<file path="src/rtl/fetch_queue.sv">
// Instruction fetch queue: credit-based ITCM request issue with a circular
// buffer of {pc, inst} entries feeding the execution stage.
module fetch_queue #(
    parameter int DEPTH = 4
) (
    input  logic                     clk,
    input  logic                     reset,
    output logic                     req_en_p,
    input  logic [31:0]              pc_p,
    input  logic [31:0]              inst_i,
    input  logic                     flush_x,
    output logic                     deq_v,
    output logic [31:0]              deq_pc,
    output logic [31:0]              deq_inst,
    input  logic                     deq_rdy,
    output logic [$clog2(DEPTH):0]   count,
    output logic                     ovf
);

    localparam int AW = $clog2(DEPTH);
    localparam int CW = AW + 1;
    localparam logic [CW:0]   LIM  = (CW+1)'(DEPTH);
    localparam logic [CW-1:0] FULL = CW'(DEPTH);

    logic [31:0]   pc_mem   [DEPTH];
    logic [31:0]   inst_mem [DEPTH];
    logic [AW-1:0] head;
    logic [AW-1:0] tail;
    logic [CW-1:0] cnt;
    logic          infl_q;
    logic [31:0]   pc_q;

    logic [CW:0]   used;
    logic          full;
    logic          push;
    logic          wr;
    logic          pop;

    // Credit counts the in-flight fetch so a response always has a slot.
    assign used     = {1'b0, cnt} + {{CW{1'b0}}, infl_q};
    assign req_en_p = reset & ~flush_x & (used < LIM);

    assign full  = (cnt == FULL);
    assign push  = infl_q & ~flush_x;
    assign wr    = push & ~full;
    assign deq_v = (cnt != '0);
    assign pop   = deq_v & deq_rdy & ~flush_x;

    assign count    = cnt;
    assign deq_pc   = pc_mem[head];
    assign deq_inst = inst_mem[head];

    always_ff @(posedge clk or negedge reset) begin
        if (!reset) begin
            head   <= '0;
            tail   <= '0;
            cnt    <= '0;
            infl_q <= 1'b0;
            pc_q   <= '0;
            ovf    <= 1'b0;
        end else begin
            infl_q <= req_en_p & ~flush_x;
            if (req_en_p) pc_q <= pc_p;
            if (flush_x) begin
                head <= '0;
                tail <= '0;
                cnt  <= '0;
            end else begin
                if (wr)  tail <= tail + 1'b1;
                if (pop) head <= head + 1'b1;
                cnt <= cnt + CW'(wr) - CW'(pop);
            end
            if (push && full) ovf <= 1'b1;
        end
    end

    always_ff @(posedge clk) begin
        if (wr) begin
            pc_mem[tail]   <= pc_q;
            inst_mem[tail] <= inst_i;
        end
    end

endmodule

</file>
<file path="config.mk">
export PLATFORM = ihp-sg13g2
export DESIGN_NAME = fetch_queue
export DESIGN_NICKNAME = d
export VERILOG_FILES = /design/src/rtl/fetch_queue.sv
export SDC_FILE = /design/constraint.sdc
export NUM_CORES = 1
export LEC_CHECK = 0
export BUFFER_PORTS_ARGS = -buffer_cell sg13g2_buf_4
export CORE_UTILIZATION = 60
export CTS_BUF_LIST = sg13g2_buf_16
export DETAILED_ROUTE_END_ITERATION = 6
export GPL_TIMING_DRIVEN = 1
export PLACE_DENSITY = 0.86
export SLEW_MARGIN = 10
export SYNTH_ARGS = -nofsm -noshare
export SYNTH_HDL_FRONTEND = slang
export SYNTH_SLANG_ARGS = --single-unit
</file>
<file path="constraint.sdc">
create_clock -name clk -period 2.5 [get_ports clk]
set_input_delay 0.375 -clock clk [delete_from_list [all_inputs] [get_ports clk]]
set_output_delay 0.375 -clock clk [all_outputs]
set_load 0.05 [all_outputs]
</file>
<file path="ihp-sg13g2_excerpts/config.mk">
# Some lines of ihp-sg13g2/config.mk
# A value set with ?= is a default, which the design's own settings replace.
export DONT_USE_CELLS += \
sg13g2_lgcp_1 \
sg13g2_sighold \
sg13g2_slgcp_1 \
sg13g2_dfrbp_2
export MIN_ROUTING_LAYER    ?= Metal2
export MAX_ROUTING_LAYER    ?= Metal5
</file>
<file path="ihp-sg13g2_excerpts/tech.lef">
# Some lines of ihp-sg13g2/lef/sg13g2_tech.lef
LAYER Metal2
  TYPE ROUTING ;
  DIRECTION VERTICAL ;
  PITCH 0.48 ;
  WIDTH 0.20 ;
END Metal2
LAYER Metal3
  TYPE ROUTING ;
  DIRECTION HORIZONTAL ;
  PITCH 0.42 ;
  WIDTH 0.20 ;
END Metal3
LAYER Metal4
  TYPE ROUTING ;
  DIRECTION VERTICAL ;
  PITCH 0.48 ;
  WIDTH 0.20 ;
END Metal4
LAYER Metal5
  TYPE ROUTING ;
  DIRECTION HORIZONTAL ;
  PITCH 0.42 ;
  WIDTH 0.20 ;
END Metal5
# Some lines of ihp-sg13g2/lef/sg13g2_stdcell.lef
SITE CoreSite
  CLASS CORE ;
  SIZE 0.48 BY 3.78 ;
END CoreSite
</file>
<file path="ihp-sg13g2_excerpts/setRC.tcl">
# Some lines of ihp-sg13g2/setRC.tcl
# Resistance in kohm and capacitance in pF, per um of wire. Final timing uses extracted values instead.
set_layer_rc -layer Metal2 -resistance 2.53519E-03 -capacitance 1.69121E-04
set_layer_rc -layer Metal3 -resistance 1.54329E-03 -capacitance 1.82832E-04
set_layer_rc -layer Metal4 -resistance 6.31424E-04 -capacitance 1.66454E-04
set_layer_rc -layer Metal5 -resistance 6.84051E-04 -capacitance 8.57431E-05
set_wire_rc -signal -resistance 2.07259E-03 -capacitance 1.73072E-04
set_wire_rc -clock -resistance 2.48603E-03 -capacitance 1.44812E-04
</file>
<file path="ihp-sg13g2_excerpts/cells.lib">
/* An excerpt, not the whole library; the values are those that the flow read. It holds, for a
   selection of cell families, the type with the most instances after synthesis of the first run.
   Some cells of the worst setup path after layout of the first run are included. Delay tables are
   given for some arcs of that path. Where several tables fit an arc's edges, the slowest sets its
   delay; tables that set no delay on this path are left out. Other cells, attributes and tables are
   omitted. */
/* ihp-sg13g2/lib/sg13g2_stdcell_typ_1p20V_25C.lib */
library (sg13g2_stdcell_typ_1p20V_25C) {
  delay_model : table_lookup;
  capacitive_load_unit (1,pf);
  leakage_power_unit : "1pW";
  time_unit : "1ns";
  voltage_unit : "1V";
  nom_temperature : 25;
  nom_voltage : 1.2;
  operating_conditions (sg13g2_stdcell_typ_1p20V_25C) {
    process : 1;
    temperature : 25;
    voltage : 1.2;
  }
  lu_table_template (TIMING_DELAY_7x7ds1) {
    variable_1 : input_net_transition;
    variable_2 : total_output_net_capacitance;
  }
  cell (sg13g2_buf_1) {
    area : 7.2576;
    pin (X) {
      direction : "output";
      function : "A";
      max_capacitance : 0.3;
      timing () {
        related_pin : "A";
        timing_sense : positive_unate;
        timing_type : combinational;
        cell_rise (TIMING_DELAY_7x7ds1) {
          index_1 ("0.0186, 0.0966, 0.174, 0.3294, 0.6408, 1.263, 2.5074");
          index_2 ("0.001, 0.0234, 0.039, 0.0648, 0.108, 0.18, 0.3");
          values ( \
            "0.0497009, 0.115315, 0.158891, 0.230819, 0.350969, 0.551218, 0.884669", \
            "0.0829743, 0.149228, 0.192875, 0.26469, 0.385024, 0.585176, 0.91895", \
            "0.103788, 0.170779, 0.214343, 0.286279, 0.406452, 0.606907, 0.940268", \
            "0.132908, 0.202704, 0.246186, 0.317797, 0.437829, 0.63809, 0.971759", \
            "0.172056, 0.249008, 0.292117, 0.363637, 0.483223, 0.683356, 1.01661", \
            "0.224761, 0.315172, 0.358203, 0.429152, 0.5489, 0.747993, 1.08054", \
            "0.295565, 0.406667, 0.45348, 0.525325, 0.64542, 0.845755, 1.1786" \
          );
        }
      }
    }
    pin (A) {
      direction : "input";
      capacitance : 0.00226339;
      rise_capacitance : 0.00229273;
      fall_capacitance : 0.00223405;
    }
  }
  cell (sg13g2_buf_16) {
    area : 45.36;
    cell_leakage_power : 1385.39;
    pin (X) {
      direction : "output";
      function : "A";
      max_capacitance : 4.8;
    }
    pin (A) {
      direction : "input";
      capacitance : 0.0170499;
      rise_capacitance : 0.0173358;
      fall_capacitance : 0.016764;
    }
  }
  cell (sg13g2_dfrbpq_1) {
    area : 48.9888;
    cell_leakage_power : 510.516;
    pin (Q) {
      direction : "output";
      function : "IQ";
      max_capacitance : 0.3;
      timing () {
        related_pin : "CLK";
        timing_sense : non_unate;
        timing_type : rising_edge;
        cell_rise (TIMING_DELAY_7x7ds1) {
          index_1 ("0.0186, 0.0966, 0.174, 0.3294, 0.6408, 1.263, 2.5074");
          index_2 ("0.001, 0.0234, 0.039, 0.0648, 0.108, 0.18, 0.3");
          values ( \
            "0.156312, 0.221556, 0.264872, 0.336742, 0.456284, 0.655461, 0.98727", \
            "0.193883, 0.259702, 0.303134, 0.374646, 0.494267, 0.693571, 1.02603", \
            "0.219552, 0.28525, 0.328671, 0.400172, 0.519756, 0.718981, 1.05283", \
            "0.258003, 0.323679, 0.367198, 0.438686, 0.558207, 0.75734, 1.0894", \
            "0.313349, 0.378983, 0.422406, 0.494019, 0.613563, 0.812697, 1.14462", \
            "0.389671, 0.455303, 0.498808, 0.570266, 0.689911, 0.889149, 1.22102", \
            "0.492522, 0.55849, 0.601935, 0.673454, 0.793027, 0.992345, 1.32417" \
          );
        }
      }
    }
    pin (CLK) {
      direction : "input";
      capacitance : 0.00276968;
      rise_capacitance : 0.00296935;
      fall_capacitance : 0.00253673;
    }
    pin (D) {
      direction : "input";
      capacitance : 0.00141962;
      rise_capacitance : 0.00140953;
      fall_capacitance : 0.00142972;
    }
    pin (RESET_B) {
      direction : "input";
      capacitance : 0.00508666;
      rise_capacitance : 0.00509659;
      fall_capacitance : 0.00507838;
    }
    ff (IQ,IQN) {
      clear : "RESET_B'";
      clocked_on : "CLK";
      next_state : "D";
    }
  }
  cell (sg13g2_mux2_1) {
    area : 18.144;
    cell_leakage_power : 246.339;
    pin (X) {
      direction : "output";
      function : "(!S*A0)+(S*A1)";
      max_capacitance : 0.3;
    }
    pin (A0) {
      direction : "input";
      capacitance : 0.00278055;
      rise_capacitance : 0.00282301;
      fall_capacitance : 0.00273808;
    }
    pin (A1) {
      direction : "input";
      capacitance : 0.00288461;
      rise_capacitance : 0.0029269;
      fall_capacitance : 0.00284232;
    }
    pin (S) {
      direction : "input";
      capacitance : 0.00505031;
      rise_capacitance : 0.00509659;
      fall_capacitance : 0.00500403;
    }
  }
  cell (sg13g2_mux4_1) {
    area : 38.1024;
    pin (X) {
      direction : "output";
      function : "(A0*(!S0*!S1))+(A1*(S0*!S1))+(A2*(!S0*S1))+(A3*(S0*S1))";
      max_capacitance : 0.3;
      timing () {
        related_pin : "S0";
        timing_sense : negative_unate;
        timing_type : combinational;
        when : "(A2 * !A3 * S1)";
        cell_fall (TIMING_DELAY_7x7ds1) {
          index_1 ("0.0186, 0.0966, 0.174, 0.3294, 0.6408, 1.263, 2.5074");
          index_2 ("0.001, 0.0234, 0.039, 0.0648, 0.108, 0.18, 0.3");
          values ( \
            "0.194835, 0.275779, 0.316005, 0.376246, 0.473544, 0.633285, 0.898353", \
            "0.234428, 0.315231, 0.355565, 0.416041, 0.513167, 0.672991, 0.938279", \
            "0.259685, 0.3404, 0.380296, 0.440952, 0.538142, 0.697789, 0.963171", \
            "0.296848, 0.377372, 0.417106, 0.477745, 0.574825, 0.734406, 0.999884", \
            "0.352369, 0.433161, 0.472763, 0.533236, 0.630368, 0.789764, 1.05485", \
            "0.432988, 0.514317, 0.554269, 0.61458, 0.711835, 0.871289, 1.13639", \
            "0.545097, 0.628162, 0.66899, 0.729649, 0.827378, 0.987331, 1.25271" \
          );
        }
      }
    }
    pin (A0) {
      direction : "input";
      capacitance : 0.0027824;
      rise_capacitance : 0.00282588;
      fall_capacitance : 0.00273892;
    }
    pin (A1) {
      direction : "input";
      capacitance : 0.00275974;
      rise_capacitance : 0.00280055;
      fall_capacitance : 0.00271894;
    }
    pin (A2) {
      direction : "input";
      capacitance : 0.00278105;
      rise_capacitance : 0.0028228;
      fall_capacitance : 0.0027393;
    }
    pin (A3) {
      direction : "input";
      capacitance : 0.00284281;
      rise_capacitance : 0.00288339;
      fall_capacitance : 0.00280222;
    }
    pin (S0) {
      direction : "input";
      capacitance : 0.00824878;
      rise_capacitance : 0.00983066;
      fall_capacitance : 0.0066669;
    }
    pin (S1) {
      direction : "input";
      capacitance : 0.00501805;
      rise_capacitance : 0.0050733;
      fall_capacitance : 0.0049628;
    }
  }
  cell (sg13g2_nor2_1) {
    area : 7.2576;
    cell_leakage_power : 82.9235;
    pin (Y) {
      direction : "output";
      function : "!(A+B)";
      max_capacitance : 0.3;
    }
    pin (A) {
      direction : "input";
      capacitance : 0.00304068;
      rise_capacitance : 0.00301218;
      fall_capacitance : 0.00306918;
    }
    pin (B) {
      direction : "input";
      capacitance : 0.00291906;
      rise_capacitance : 0.00299277;
      fall_capacitance : 0.00284534;
    }
  }
}
</file>
== Word-level counts from Yosys, hierarchy flattened ==
Memories as Yosys holds them, arrays and structs flattened.
Cells that the tools add are included.
Cells by class
  $add $sub $neg: 5
  multipliers: 0
  divide/modulo/power cells: 0
  order comparisons: 1
  equal/unequal tests: 1
  shift operators: 0
  muxes and demuxes: 7
  bitwise logic cells: 9
  reductions and logical operators: 4
Operators with widths (count)
  2-bit two-way mux: 4
  1-bit AND: 7
  2-bit by 1-bit adder with 2-bit output, second input constant: 2
  3-bit by 1-bit adder with 4-bit output: 1
  4-bit by 3-bit less-than comparator with 1-bit output, second input constant: 1
  2-bit nonzero test: 2
  3-bit by 1-bit adder with 3-bit output: 1
  3-bit == test, second input constant: 1
  3-bit two-way mux: 1
  3-bit nonzero test: 1
  3-bit by 1-bit subtractor with 3-bit output: 1
  1-bit two-way mux: 2
  1-bit NOT: 2
  1-bit logical AND: 1
Word-level totals
  flip-flop bits (word level): 41
  bits in latches: 0
  memory bits (writable): 256
  memory bits (read-only): 0
  output and inout port bits: 70
  word-level logic and storage cells: 35
  memories kept: 2
Memories
  inst_mem: words 4, width 32, rd ports 1, clocked after memory_dff 0, wr ports 1, RTL line 26  | logic [31:0] inst_mem [DEPTH];
  pc_mem: words 4, width 32, rd ports 1, clocked after memory_dff 0, wr ports 1, RTL line 25  | logic [31:0] pc_mem [DEPTH];

== Longest topological paths before layout ==
Gate-level depths: netlist of the first run.
  word-level depth: 6
  gate-level depth with buffers: 8
  mapped depth without buffers: 4

== Worst setup path before layout of the first run ==
No wires, ideal clock.
  path kind: reg2out
  start: register head[0]
  end: output port deq_inst[22]
  arrival: 0.990 ns
  data required time: 2.125 ns
  setup slack: 1.135 ns
  cell stages (with the launch flop): 5
  path buffers: 3
  cell sequence: dfrbpq_1 > buf_1 > buf_2 > buf_4 > mux4_1
Between the ends
  longest elaborated chain between the ends: 1
RTL lines
  start, declared: RTL line 27  | logic [AW-1:0] head;
  start signal, assigned: RTL line 70  | if (pop) head <= head + 1'b1;
  memory 4 x 32 bit
  end, declared: RTL line 14  | output logic [31:0] deq_inst,
Every way passes these cells.

== Worst setup path after layout of the first run ==
  start: register head[0]
  end: output port deq_inst[23]
Same word-level chain as after synthesis.

== Cells and area after synthesis of the first run, for the excerpt's cell types ==
Instances and area
  dfrbpq_1: count 297, total area 14549.7 sq um
  mux2_1: count 283, total area 5134.8 sq um
  mux4_1: count 64, total area 2438.6 sq um
  buf_16: count 19, total area 861.8 sq um
  buf_1: count 11, total area 79.8 sq um
  nor2_1: count 6, total area 43.5 sq um
  types not in the excerpt (27): count 75, total area 1039.6 sq um
  all cells: count 755, total area 24147.8 sq um

== Worst setup path after layout of the first run, arc by arc ==
With extracted wires. A load is pins plus wire; the timer also models wire resistance, so a delay can differ from the table's value at that load.
Start of the path
  path kind: reg2out
  clock arrival at the launching flip-flop: 0.2598 ns
Arc by arc
  dfrbpq_1: pins CLK -> Q, edges rise -> rise, input wire delay 0.0000 ns, input slew 0.0238 ns, load capacitance 0.0625 pF, cell delay 0.3321 ns
  buf_1: pins A -> X, edges rise -> rise, input wire delay 0.0006 ns, input slew 0.2572 ns, load capacitance 0.0348 pF, cell delay 0.2190 ns
  buf_1: pins A -> X, edges rise -> rise, input wire delay 0.0016 ns, input slew 0.1484 ns, load capacitance 0.0876 pF, cell delay 0.3418 ns
  mux4_1: pins S0 -> X, edges rise -> fall, input wire delay 0.0012 ns, input slew 0.3592 ns, load capacitance 0.0113 pF, cell delay 0.3391 ns
  buf_4: pins A -> X, edges fall -> fall, input wire delay 0.0002 ns, input slew 0.0684 ns, load capacitance 0.0529 pF, cell delay 0.1221 ns
End of the path
  arrival: 1.6183 ns
  data required time: 2.1250 ns
  setup slack: 0.5067 ns

==> impl_metrics.env, run 1 <==
export IMPL_status="finished, final reports clean"
export IMPL_gr_total_overflow=0
export IMPL_worst_clock_skew_ns=0.00448
export IMPL_ios=138
export IMPL_path_cells="buf_1 -> buf_1 -> mux4_1 -> buf_4"
export IMPL_cts_buffers=47
export IMPL_die_y_um=236
export IMPL_power_leakage_nw=870
export IMPL_ctsHoldBuffers=0
export IMPL_dp_hpwl_um=28800
export IMPL_crit_top_cell="buf_1"
export IMPL_p_comb_share_pct=14.3
export IMPL_tap_cells=0
export IMPL_finalCritPeriodShare_pct=79.7
export IMPL_crit_end="deq_inst[23]"
export IMPL_h_tree_depth=3
export IMPL_wl_per_cell_um=31.7
export IMPL_critical_path_top_delay_family="buffers and inverters"
export IMPL_drv_cap=0
export IMPL_finalHoldViolations=0
export IMPL_n_antenna_cell=0
export IMPL_relSlewSlack_pct=83.8
export IMPL_hold_path_cell_count=2
export IMPL_crit_required_ns=2.12
export IMPL_die_area_sq_um=55500
export IMPL_wl_um=38800
export IMPL_cp_depth=4
export IMPL_regArea_sq_um=14500
export IMPL_rsz0062_at_grt="false"
export IMPL_synthTopCellsByArea="dfrbpq_1, mux2_1, mux4_1"
export IMPL_power_frac_seq_pct=55.7
export IMPL_insertion_delay_ns=0.26
export IMPL_gp_congestion=0.505
export IMPL_vias_per_cell=5.81
export IMPL_cp_end_kind="output pin"
export IMPL_yosys_warnings=1
export IMPL_fin_area_sq_um=29500
export IMPL_r2r_start="count[1]"
export IMPL_internal_power_mw=11.6
export IMPL_grt_max_degree=9
export IMPL_min_path_type="input port to flop"
export IMPL_synth_area_sq_um=24100
export IMPL_yosysSeqAreaShare_pct=60.3
export IMPL_grt_pass1_wl_um=59700
export IMPL_syn_instance_count=755
export IMPL_worstSetupPathType="flop to output pin"
export IMPL_critPathArrivalTime_ns=1.62
export IMPL_setup_viol=0
export IMPL_r2r_end="pc_mem[1][8]"
export IMPL_peakVddDrop_uv=5860
export IMPL_r2r_cells=7
export IMPL_switching_share_pct=19.1
export IMPL_clock_sinks=297
export IMPL_maxClockFrequency_ghz=0.502
export IMPL_synth_ff_type="dfrbpq_1"
export IMPL_antenna_found_initial=0
export IMPL_core_area_sq_um=39300
export IMPL_multi_input_area_sq_um=8160
export IMPL_place_area_sq_um=27200
export IMPL_cp_slowest_cell="buf_1"
export IMPL_grt_pass1_vias=7965
export IMPL_ys_types=33
export IMPL_post_route_min_period_ns=1.99
export IMPL_cp_start_kind="flop"
export IMPL_io_buffers=137
export IMPL_post_cts_setup_buffer_count=0
export IMPL_ys_ff_latch=297
export IMPL_crit_buf_inv=3
export IMPL_pwr_share_clk_pct=30.0
export IMPL_switchingPower_mw=2.73
export IMPL_timing_critical_path_from="head[0]"
export IMPL_drt_iter0_drc=370
export IMPL_rows=52
export IMPL_initial_core_util_pct=61.4
export IMPL_drive_above_1_share_pct=16.6
export IMPL_vias=7123
export IMPL_report_final_slew_viol_count=0
export IMPL_r2r_slack_ns=0.76
export IMPL_drc=0
export IMPL_die_x_um=236
export IMPL_final_nets=1292
export IMPL_post_cts_resize_count=0
export IMPL_netlist_area_leader_share_pct=60.3
export IMPL_yosys_area_top_type="dfrbpq_1"
export IMPL_critPathMaxFanout=8
export IMPL_drv_fanout=0
export IMPL_syn_to_final_growth_pct=22.1
export IMPL_clkTransAtPathRegs_ns=0.02
export IMPL_synth_area_per_cell_sq_um=32.0
export IMPL_grt_usage_pct=9.27
export IMPL_power_density_nw_per_um2=485
export IMPL_critPathMaxStageDelay_ns=0.34
export IMPL_clockBufferDepth=3
export IMPL_fin_setup_tns_ns=0
export IMPL_nFillCells=1437
export IMPL_root_buffer="buf_16"
export IMPL_tritoncts="done"
export IMPL_drtAntennaViolNets=0
export IMPL_worst_pin_slew_ns=0.407
export IMPL_dr_pass1_iters=4
## through the flow
stage / setup WS [ns] / utilization (%) / cells / power (mW) / hold slack [ns]
after floorplan: 1.14 / - / 1010 / 9.33 / 0.299
after global placement: 0.697 / 69.2 / 1175 / 9.98 / 0.308
after detailed placement: 0.678 / 69.2 / 1175 / 10.1 / 0.309
after CTS: 0.427 / 75.0 / 1226 / 14.4 / 0.266
after global routing: 0.340 / 75.0 / 1226 / 14.7 / 0.258
final: 0.507 / 75.0 / 1226 / 14.3 / 0.305
## worst register-to-register path, delay by kind of cell (launching register included)
family                 cells  stage delay (ns)
AO/OA/AOI/OAI              1             0.12
buffers and inverters      3             0.66
flip-flops                 1             0.23
multiplexers               1             0.18
AND/OR/NAND/NOR            2             0.44
## worst min path at each step
| stage | endpoint | from | slack (ns) |
|---|---|---|---|
| 2_1_floorplan | inst_mem[1][22] | inst_mem[1][22] | 0.30 |
| 3_3_place_gp | inst_mem[3][9] | inst_mem[3][9] | 0.31 |
| 3_5_place_dp | inst_mem[2][10] | inst_mem[2][10] | 0.31 |
| 4_1_cts | pc_q[3] | pc_p[3] | 0.27 |
| 5_1_grt | pc_q[1] | pc_p[1] | 0.26 |
| 6_report | pc_q[3] | pc_p[3] | 0.30 |
## final cells by class
| class | count | share of cell area [%] |
|---|---|---|
| Sequential cell | 297 | 49.3 |
| Multi-Input combinational cell | 399 | 27.7 |
| Timing Repair Buffer | 220 | 8.91 |
| Clock buffer | 50 | 7.69 |
| Tie cell | 256 | 6.30 |
| Inverter | 3 | 0.0554 |
| Clock inverter | 1 | 0.0185 |
## metal layers
metal	routed length (um)	GRT usage [%]
Metal2	21800	23.6
Metal3	16600	14.4
Metal4	404	0
Metal5	0	0
## cell usage after synthesis (2+ instances only)
cell and count:
a21oi_1 2, or3_1 2, o21ai_1 5, and3_1 2
buf_16 19, dfrbpq_1 297, mux2_2 5, buf_1 11
buf_2 4, a221oi_1 2, buf_4 7, nand2b_1 3
mux4_1 64, nor2_1 6, mux2_1 283, and2_1 2
nand3_1 2, nand3b_1 4, buf_8 14, inv_1 3
nand2_1 4, xor2_1 3
## sequential cells by signal (all words and copies together) (netlist names)
name and flops:
inst_mem 128, tail 2, count 3, pc_q 32, infl_q 1, ovf 1, head 2, pc_mem 128
## placed cells by master, fill, tap and decap left out, drive strengths merged, types with 2 or more instances in the layout
| cell type | n |
|---|---|
| inv | 4 |
| nor2 | 7 |
| buf | 270 |
| and2 | 2 |
| o21ai | 5 |
| a221oi | 2 |
| nand3b | 4 |
| tiehi | 256 |
| dfrbpq | 297 |
| nand2b | 4 |
| xor2 | 3 |
| nand2 | 4 |
| a21oi | 3 |
| mux2 | 288 |
| nand3 | 2 |
| and3 | 2 |
| or3 | 2 |
| mux4 | 64 |
## power groups by stage
| stage | Sequential (mW) | Combinational [mW] | Clock [mW] |
|---|---|---|---|
| global placement | 7.97 | 2.01 | 0 |
| finish | 7.97 | 2.05 | 4.29 |
| floorplan | 7.86 | 1.47 | 0 |
| CTS | 7.97 | 2.07 | 4.32 |
| detailed placement | 8.01 | 2.05 | 0 |
| global route | 8.04 | 2.17 | 4.48 |
## kinds of logic (layout without fill, tap and decap cells)
kind of cell	count (synthesis)	in the layout	synth area share, %
AO/OA/AOI/OAI	12	12	0.541
XOR/XNOR	4	4	0.240
buffers and inverters	58	274	5.91
flip-flops	297	297	60.3
multiplexers	352	352	31.8
other	1	256	0.0301
AND/OR/NAND/NOR	31	31	1.25
(Power assumes the default switching activity.)
==> inputs of run 2 (changes only) <==
- ABC_AREA: default -> 1
- CORE_UTILIZATION: 60 -> 59
- PLACE_DENSITY: 0.86 -> 0.85
- clock period: 2.5 -> 2 ns (I/O delays scaled with it)
==> run 2 against run 1 <==
Against the previous run: total power rose by 50%; non-clock buffer count rose by 89; largest cell class unchanged; combinational power rose to 2.6 times the previous value; synthesized cell count rose by 89%; cell area rose by 3.0%; first-iteration DRC count rose by 99%; area after synthesis rose by 2.0%; worst setup slack got worse by 0.32 ns; clock skew rose by 0.0019 ns; clock power rose by 26%; cell count rose by 57%; clock-buffer cell count did not move.
==> impl_metrics.env, run 2 <==
export IMPL_critPathArrivalTime_ns=1.51
export IMPL_wl_metal4_um=1620
export IMPL_tap_cells=0
export IMPL_synth_common_cells="nand2_1, dfrbpq_1, a21oi_1"
export IMPL_netlist_area_leader_share_pct=59.1
export IMPL_wl_metal3_um=19600
export IMPL_cts_buffers=47
export IMPL_final_nets=1996
export IMPL_vias=11000
export IMPL_wl_um=47100
export IMPL_power_leakage_nw=879
export IMPL_gp_congestion=0.518
export IMPL_ctsHoldBuffers=0
export IMPL_status="finished, final reports clean"
export IMPL_cp_end_kind="output pin"
export IMPL_io_buffers=137
export IMPL_worst_clock_skew_ns=0.00642
export IMPL_post_cts_setup_buffer_count=0
export IMPL_vias_per_cell=5.72
export IMPL_antenna_found_initial=0
export IMPL_initial_core_util_pct=60.3
export IMPL_critPathMaxFanout=8
export IMPL_reg_top3="inst_mem x128, pc_mem x128, pc_q x32"
export IMPL_layout_common_cells="nand2_1, dfrbpq_1, tiehi, a21oi_1, o21ai_1"
export IMPL_worst_pin_slew_ns=0.573
export IMPL_yosysSeqAreaShare_pct=59.1
export IMPL_peakVddDrop_uv=29300
export IMPL_clockBufferDepth=3
export IMPL_worstSetupPathType="flop to output pin"
export IMPL_yosys_area_top_type="dfrbpq_1"
export IMPL_ys_types=26
export IMPL_wl_metal2_um=25900
export IMPL_finalCritPeriodShare_pct=90.7
export IMPL_finalHoldViolations=0
export IMPL_hold_ws_ns=0.189
export IMPL_clkTransAtPathRegs_ns=0.02
export IMPL_grt_usage_pct=10.8
export IMPL_rsz0062_at_grt="false"
export IMPL_fin_area_sq_um=30400
export IMPL_synth_comb_area_leader="compound AO/OA/AOI/OAI gates"
export IMPL_clock_sinks=297
export IMPL_wl_per_cell_um=24.4
export IMPL_grt_pass1_vias=11200
export IMPL_die_y_um=239
export IMPL_post_cts_resize_count=0
export IMPL_power_density_nw_per_um2=705
export IMPL_h_tree_depth=3
export IMPL_dp_cells=1879
export IMPL_yosys_area_share_simple_pct=13.7
export IMPL_top_layer="Metal5"
export IMPL_root_buffer="buf_16"
export IMPL_drt_iter0_drc=736
export IMPL_drive_above_1_share_pct=11.7
export IMPL_place_area_sq_um=28100
export IMPL_synth_xor_area_share_pct=0.0589
export IMPL_ys_ff_latch=297
export IMPL_ios=138
export IMPL_rows=53
export IMPL_fin_setup_tns_ns=0
export IMPL_die_area_sq_um=57300
export IMPL_syn_instance_count=1424
export IMPL_insertion_delay_ns=0.26
export IMPL_min_path_type="input port to flop"
export IMPL_drtAntennaViolNets=0
export IMPL_setup_viol=0
export IMPL_synth_ff_type="dfrbpq_1"
export IMPL_die_x_um=239
export IMPL_drv_fanout=0
export IMPL_report_final_slew_viol_count=0
export IMPL_tritoncts="done"
export IMPL_synth_area_sq_um=24600
export IMPL_maxClockFrequency_ghz=0.551
export IMPL_final_common_cell="nand2_1"
export IMPL_synthTopCellsByArea="dfrbpq_1, nand2_1, a21oi_1"
export IMPL_grt_max_degree=9
export IMPL_drc=0
export IMPL_dp_hpwl_um=35700
export IMPL_synth_area_per_cell_sq_um=17.3
export IMPL_drv_cap=0
export IMPL_syn_to_final_growth_pct=23.3
export IMPL_crit_required_ns=1.70
export IMPL_gr_total_overflow=0
export IMPL_cp_start_kind="flop"
export IMPL_post_route_min_period_ns=1.81
export IMPL_stdcell_count=1930
export IMPL_dr_pass1_iters=5
export IMPL_n_antenna_cell=0
export IMPL_grt_pass1_wl_um=74600
export IMPL_synth_most_common_cell="nand2_1"
export IMPL_synth_mux_area_share_pct=0
export IMPL_place_ws_ns=0.215
export IMPL_synth_compound_area_share_pct=18.5
export IMPL_worst_slack_ns=0.186
export IMPL_core_area_sq_um=40900
export IMPL_yosys_warnings=1
export IMPL_relSlewSlack_pct=77.1
[run 2: power by group]
| part | switching (mW) | internal (mW) |
|---|---|---|
| clock | 1.75 | 3.64 |
| sequential | 0.544 | 10.2 |
| combinational | 3.48 | 1.78 |
| total | 5.78 | 15.6 |
[run 2: worst max-delay path, stage by stage, from the launching register on]
cell,delay (ns)
dfrbpq_1,0.23
buf_2,0.17
buf_1,0.17
buf_1,0.18
buf_1,0.16
a21oi_1,0.09
a22oi_1,0.10
buf_4,0.16
[run 2: path summary, 6_finish.rpt]
check,startpoint,endpoint,slack [ns],cells past startpoint
hold reg to reg,inst_mem[0][31],inst_mem[0][31],0.29,2
max in group asynchronous,reset,ovf,1.05,3
setup / recovery,head[0],deq_inst[8],0.19,7
setup reg to reg,count[1],pc_mem[1][13],0.30,8
hold / removal,flush_x,count[0],0.19,2
min in group asynchronous,reset,pc_q[19],0.28,1
[run 2: logic make-up after synthesis]
kind of cell           count (synthesis)
buffers and inverters                187
other                                  1
flip-flops                           297
XOR/XNOR                               1
AND/OR/NAND/NOR                      450
AO/OA/AOI/OAI                        488
[run 2: layer usage]
metal | GRT usage [%] | up-vias
Metal5 | 0 | -
Metal4 | 0.107 | 4
Metal3 | 16.3 | 301
Metal2 | 28.2 | 4985
Metal1 | - | 5741
[run 2: final cells by class]
class	instances	area, sq um
Clock buffer	50	2270
Clock inverter	1	5.44
Fill cell	1728	10500
Inverter	78	434
Multi-Input combinational cell	939	7930
Sequential cell	297	14500
Tie cell	256	1860
Timing Repair Buffer	309	3330
[run 2: metrics by stage]
stage,total power [mW],utilization (%)
after floorplan,14.0,-
final,21.4,74.3
after global routing,22.2,74.3
after CTS,21.5,74.3
after detailed placement,16.1,68.8
after global placement,15.9,68.7
==> inputs of run 3 (changes only) <==
- CORE_UTILIZATION: 59 -> 53
- PLACE_DENSITY: 0.85 -> 0.77
==> run 3 against run 2 <==
Against the previous run: register-to-register slack hardly changed; global-route usage is 1.4 points lower; via count is 3.4% lower; sequential share of layout area is 0.091 points lower; cell area is 0.19% higher; cell count is 0.57% higher; clock skew is 0.0029 ns lower; critical path type unchanged; largest cell class unchanged; largest power group unchanged.
==> impl_metrics.env, run 3 (synthesis gave the netlist of run 2 again) <==
export IMPL_wl_um=45200
export IMPL_antenna_found_initial=0
export IMPL_gr_total_overflow=0
export IMPL_critPathMaxFanout=8
export IMPL_initial_core_util_pct=54.1
export IMPL_worst_pin_slew_ns=0.551
export IMPL_crit_required_ns=1.70
export IMPL_die_area_sq_um=62800
export IMPL_maxClockFrequency_ghz=0.554
export IMPL_drv_fanout=0
export IMPL_ios=138
export IMPL_tap_cells=0
export IMPL_cp_start_kind="flop"
export IMPL_drtAntennaViolNets=0
export IMPL_worst_slack_ns=0.196
export IMPL_power_leakage_nw=1140
export IMPL_wl_per_cell_um=23.3
export IMPL_vias=10700
export IMPL_reg_top3="inst_mem x128, pc_mem x128, pc_q x32"
export IMPL_grt_max_degree=9
export IMPL_status="finished, final reports clean"
export IMPL_stdcell_count=1941
export IMPL_peakVddDrop_uv=41100
export IMPL_h_tree_depth=3
export IMPL_wl_metal4_um=931
export IMPL_dp_cells=1890
export IMPL_tritoncts="done"
export IMPL_relSlewSlack_pct=78.0
export IMPL_layout_common_cells="nand2_1, dfrbpq_1, tiehi, a21oi_1, o21ai_1"
export IMPL_io_buffers=137
export IMPL_rows=56
export IMPL_cp_end_kind="output pin"
export IMPL_setup_viol=0
export IMPL_drc=0
export IMPL_post_route_min_period_ns=1.80
export IMPL_rsz0062_at_grt="false"
export IMPL_insertion_delay_ns=0.26
export IMPL_gp_congestion=0.500
export IMPL_fin_setup_tns_ns=0
export IMPL_root_buffer="buf_16"
export IMPL_worst_clock_skew_ns=0.00355
export IMPL_grt_pass1_vias=11100
export IMPL_power_density_nw_per_um2=701
export IMPL_clockBufferDepth=3
export IMPL_critPathArrivalTime_ns=1.50
export IMPL_wl_metal2_um=24900
export IMPL_worstSetupPathType="flop to output pin"
export IMPL_grt_usage_pct=9.44
export IMPL_dp_hpwl_um=34800
export IMPL_crit_top_cell="buf_1"
export IMPL_clock_sinks=297
export IMPL_cts_buffers=47
export IMPL_min_path_type="input port to flop"
export IMPL_clkTransAtPathRegs_ns=0.02
export IMPL_path_cells="buf_1 -> buf_1 -> buf_2 -> buf_1 -> a21oi_1 -> a22oi_1 -> buf_4"
export IMPL_post_cts_setup_buffer_count=0
export IMPL_ctsHoldBuffers=0
export IMPL_finalCritPeriodShare_pct=90.2
export IMPL_drt_iter0_drc=502
export IMPL_nFillCells=2189
export IMPL_critPathMaxStageDelay_ns=0.20
export IMPL_n_antenna_cell=0
export IMPL_core_area_sq_um=45500
export IMPL_vias_per_cell=5.49
export IMPL_post_cts_resize_count=0
export IMPL_drive_above_1_share_pct=11.8
export IMPL_wl_metal3_um=19400
export IMPL_die_x_um=251
export IMPL_final_nets=2007
export IMPL_final_common_cell="nand2_1"
export IMPL_place_ws_ns=0.213
export IMPL_report_final_slew_viol_count=0
export IMPL_r2r_slack_ns=0.29
export IMPL_grt_pass1_wl_um=71500
export IMPL_drv_cap=0
export IMPL_dr_pass1_iters=4
export IMPL_cp_slowest_cell="dfrbpq_1"
export IMPL_syn_to_final_growth_pct=23.6
export IMPL_finalHoldViolations=0
export IMPL_die_y_um=251
## run 3: cell count changes in the layout (fill, tap and decap cells not counted), sizes merged
cell  change
buf      +11
## run 3: report_power, final
| group | switching, mW | internal, mW | total (mW) |
|---|---|---|---|
| Clock | 1.75 | 3.64 | 5.38 |
| Combinational | 3.42 | 1.79 | 5.20 |
| Sequential | 0.525 | 10.2 | 10.8 |
| Total | 5.69 | 15.6 | 21.3 |
## run 3: area by class of cell
cell class	instances	area [sq um]	share of cell area, %
sequential	297	14500	47.8
multi-input combinational	939	7930	26.1
timing repair buffer	320	3380	11.1
clock buffer	50	2270	7.45
tie	256	1860	6.11
inverter	78	435	1.43
clock inverter	1	5.44	0.0179
## run 3: final timing paths
check                      cells after the start               to     startpoint
min reg2reg                                    2    pc_mem[2][27]  pc_mem[2][27]
min in group asynchronous                      2         pc_q[16]          reset
max in group asynchronous                      3         count[1]          reset
min                                            2          tail[1]        flush_x
max reg2reg                                    8  inst_mem[0][21]       count[1]
max                                            7     deq_inst[21]        head[0]
## run 3: layer usage
metal   part of all wire, %  track usage [%]
Metal5                    0                0
Metal4                  2.1            0.111
Metal3                   43             14.7
Metal2                   55             23.8
## run 3: worst max-delay path: cells and delay by family (launching register included)
| family | cells | cell delay [ns] |
|---|---|---|
| buffers and inverters | 5 | 0.84 |
| AO/OA/AOI/OAI | 2 | 0.21 |
| flip-flops | 1 | 0.20 |
## run 3: through the flow
| step | cell area [sq um] | total power [mW] | hold slack (ns) | util, % |
|---|---|---|---|---|
| finish | 30400 | 21.3 | 0.193 | 66.9 |
| global placement | 28200 | 15.9 | 0.277 | 61.8 |
| floorplan | 26500 | 14.0 | 0.267 | - |
| detailed placement | 28200 | 16.0 | 0.281 | 61.8 |
| global route | 30400 | 22.2 | 0.165 | 66.9 |
| CTS | 30400 | 21.4 | 0.159 | 66.8 |
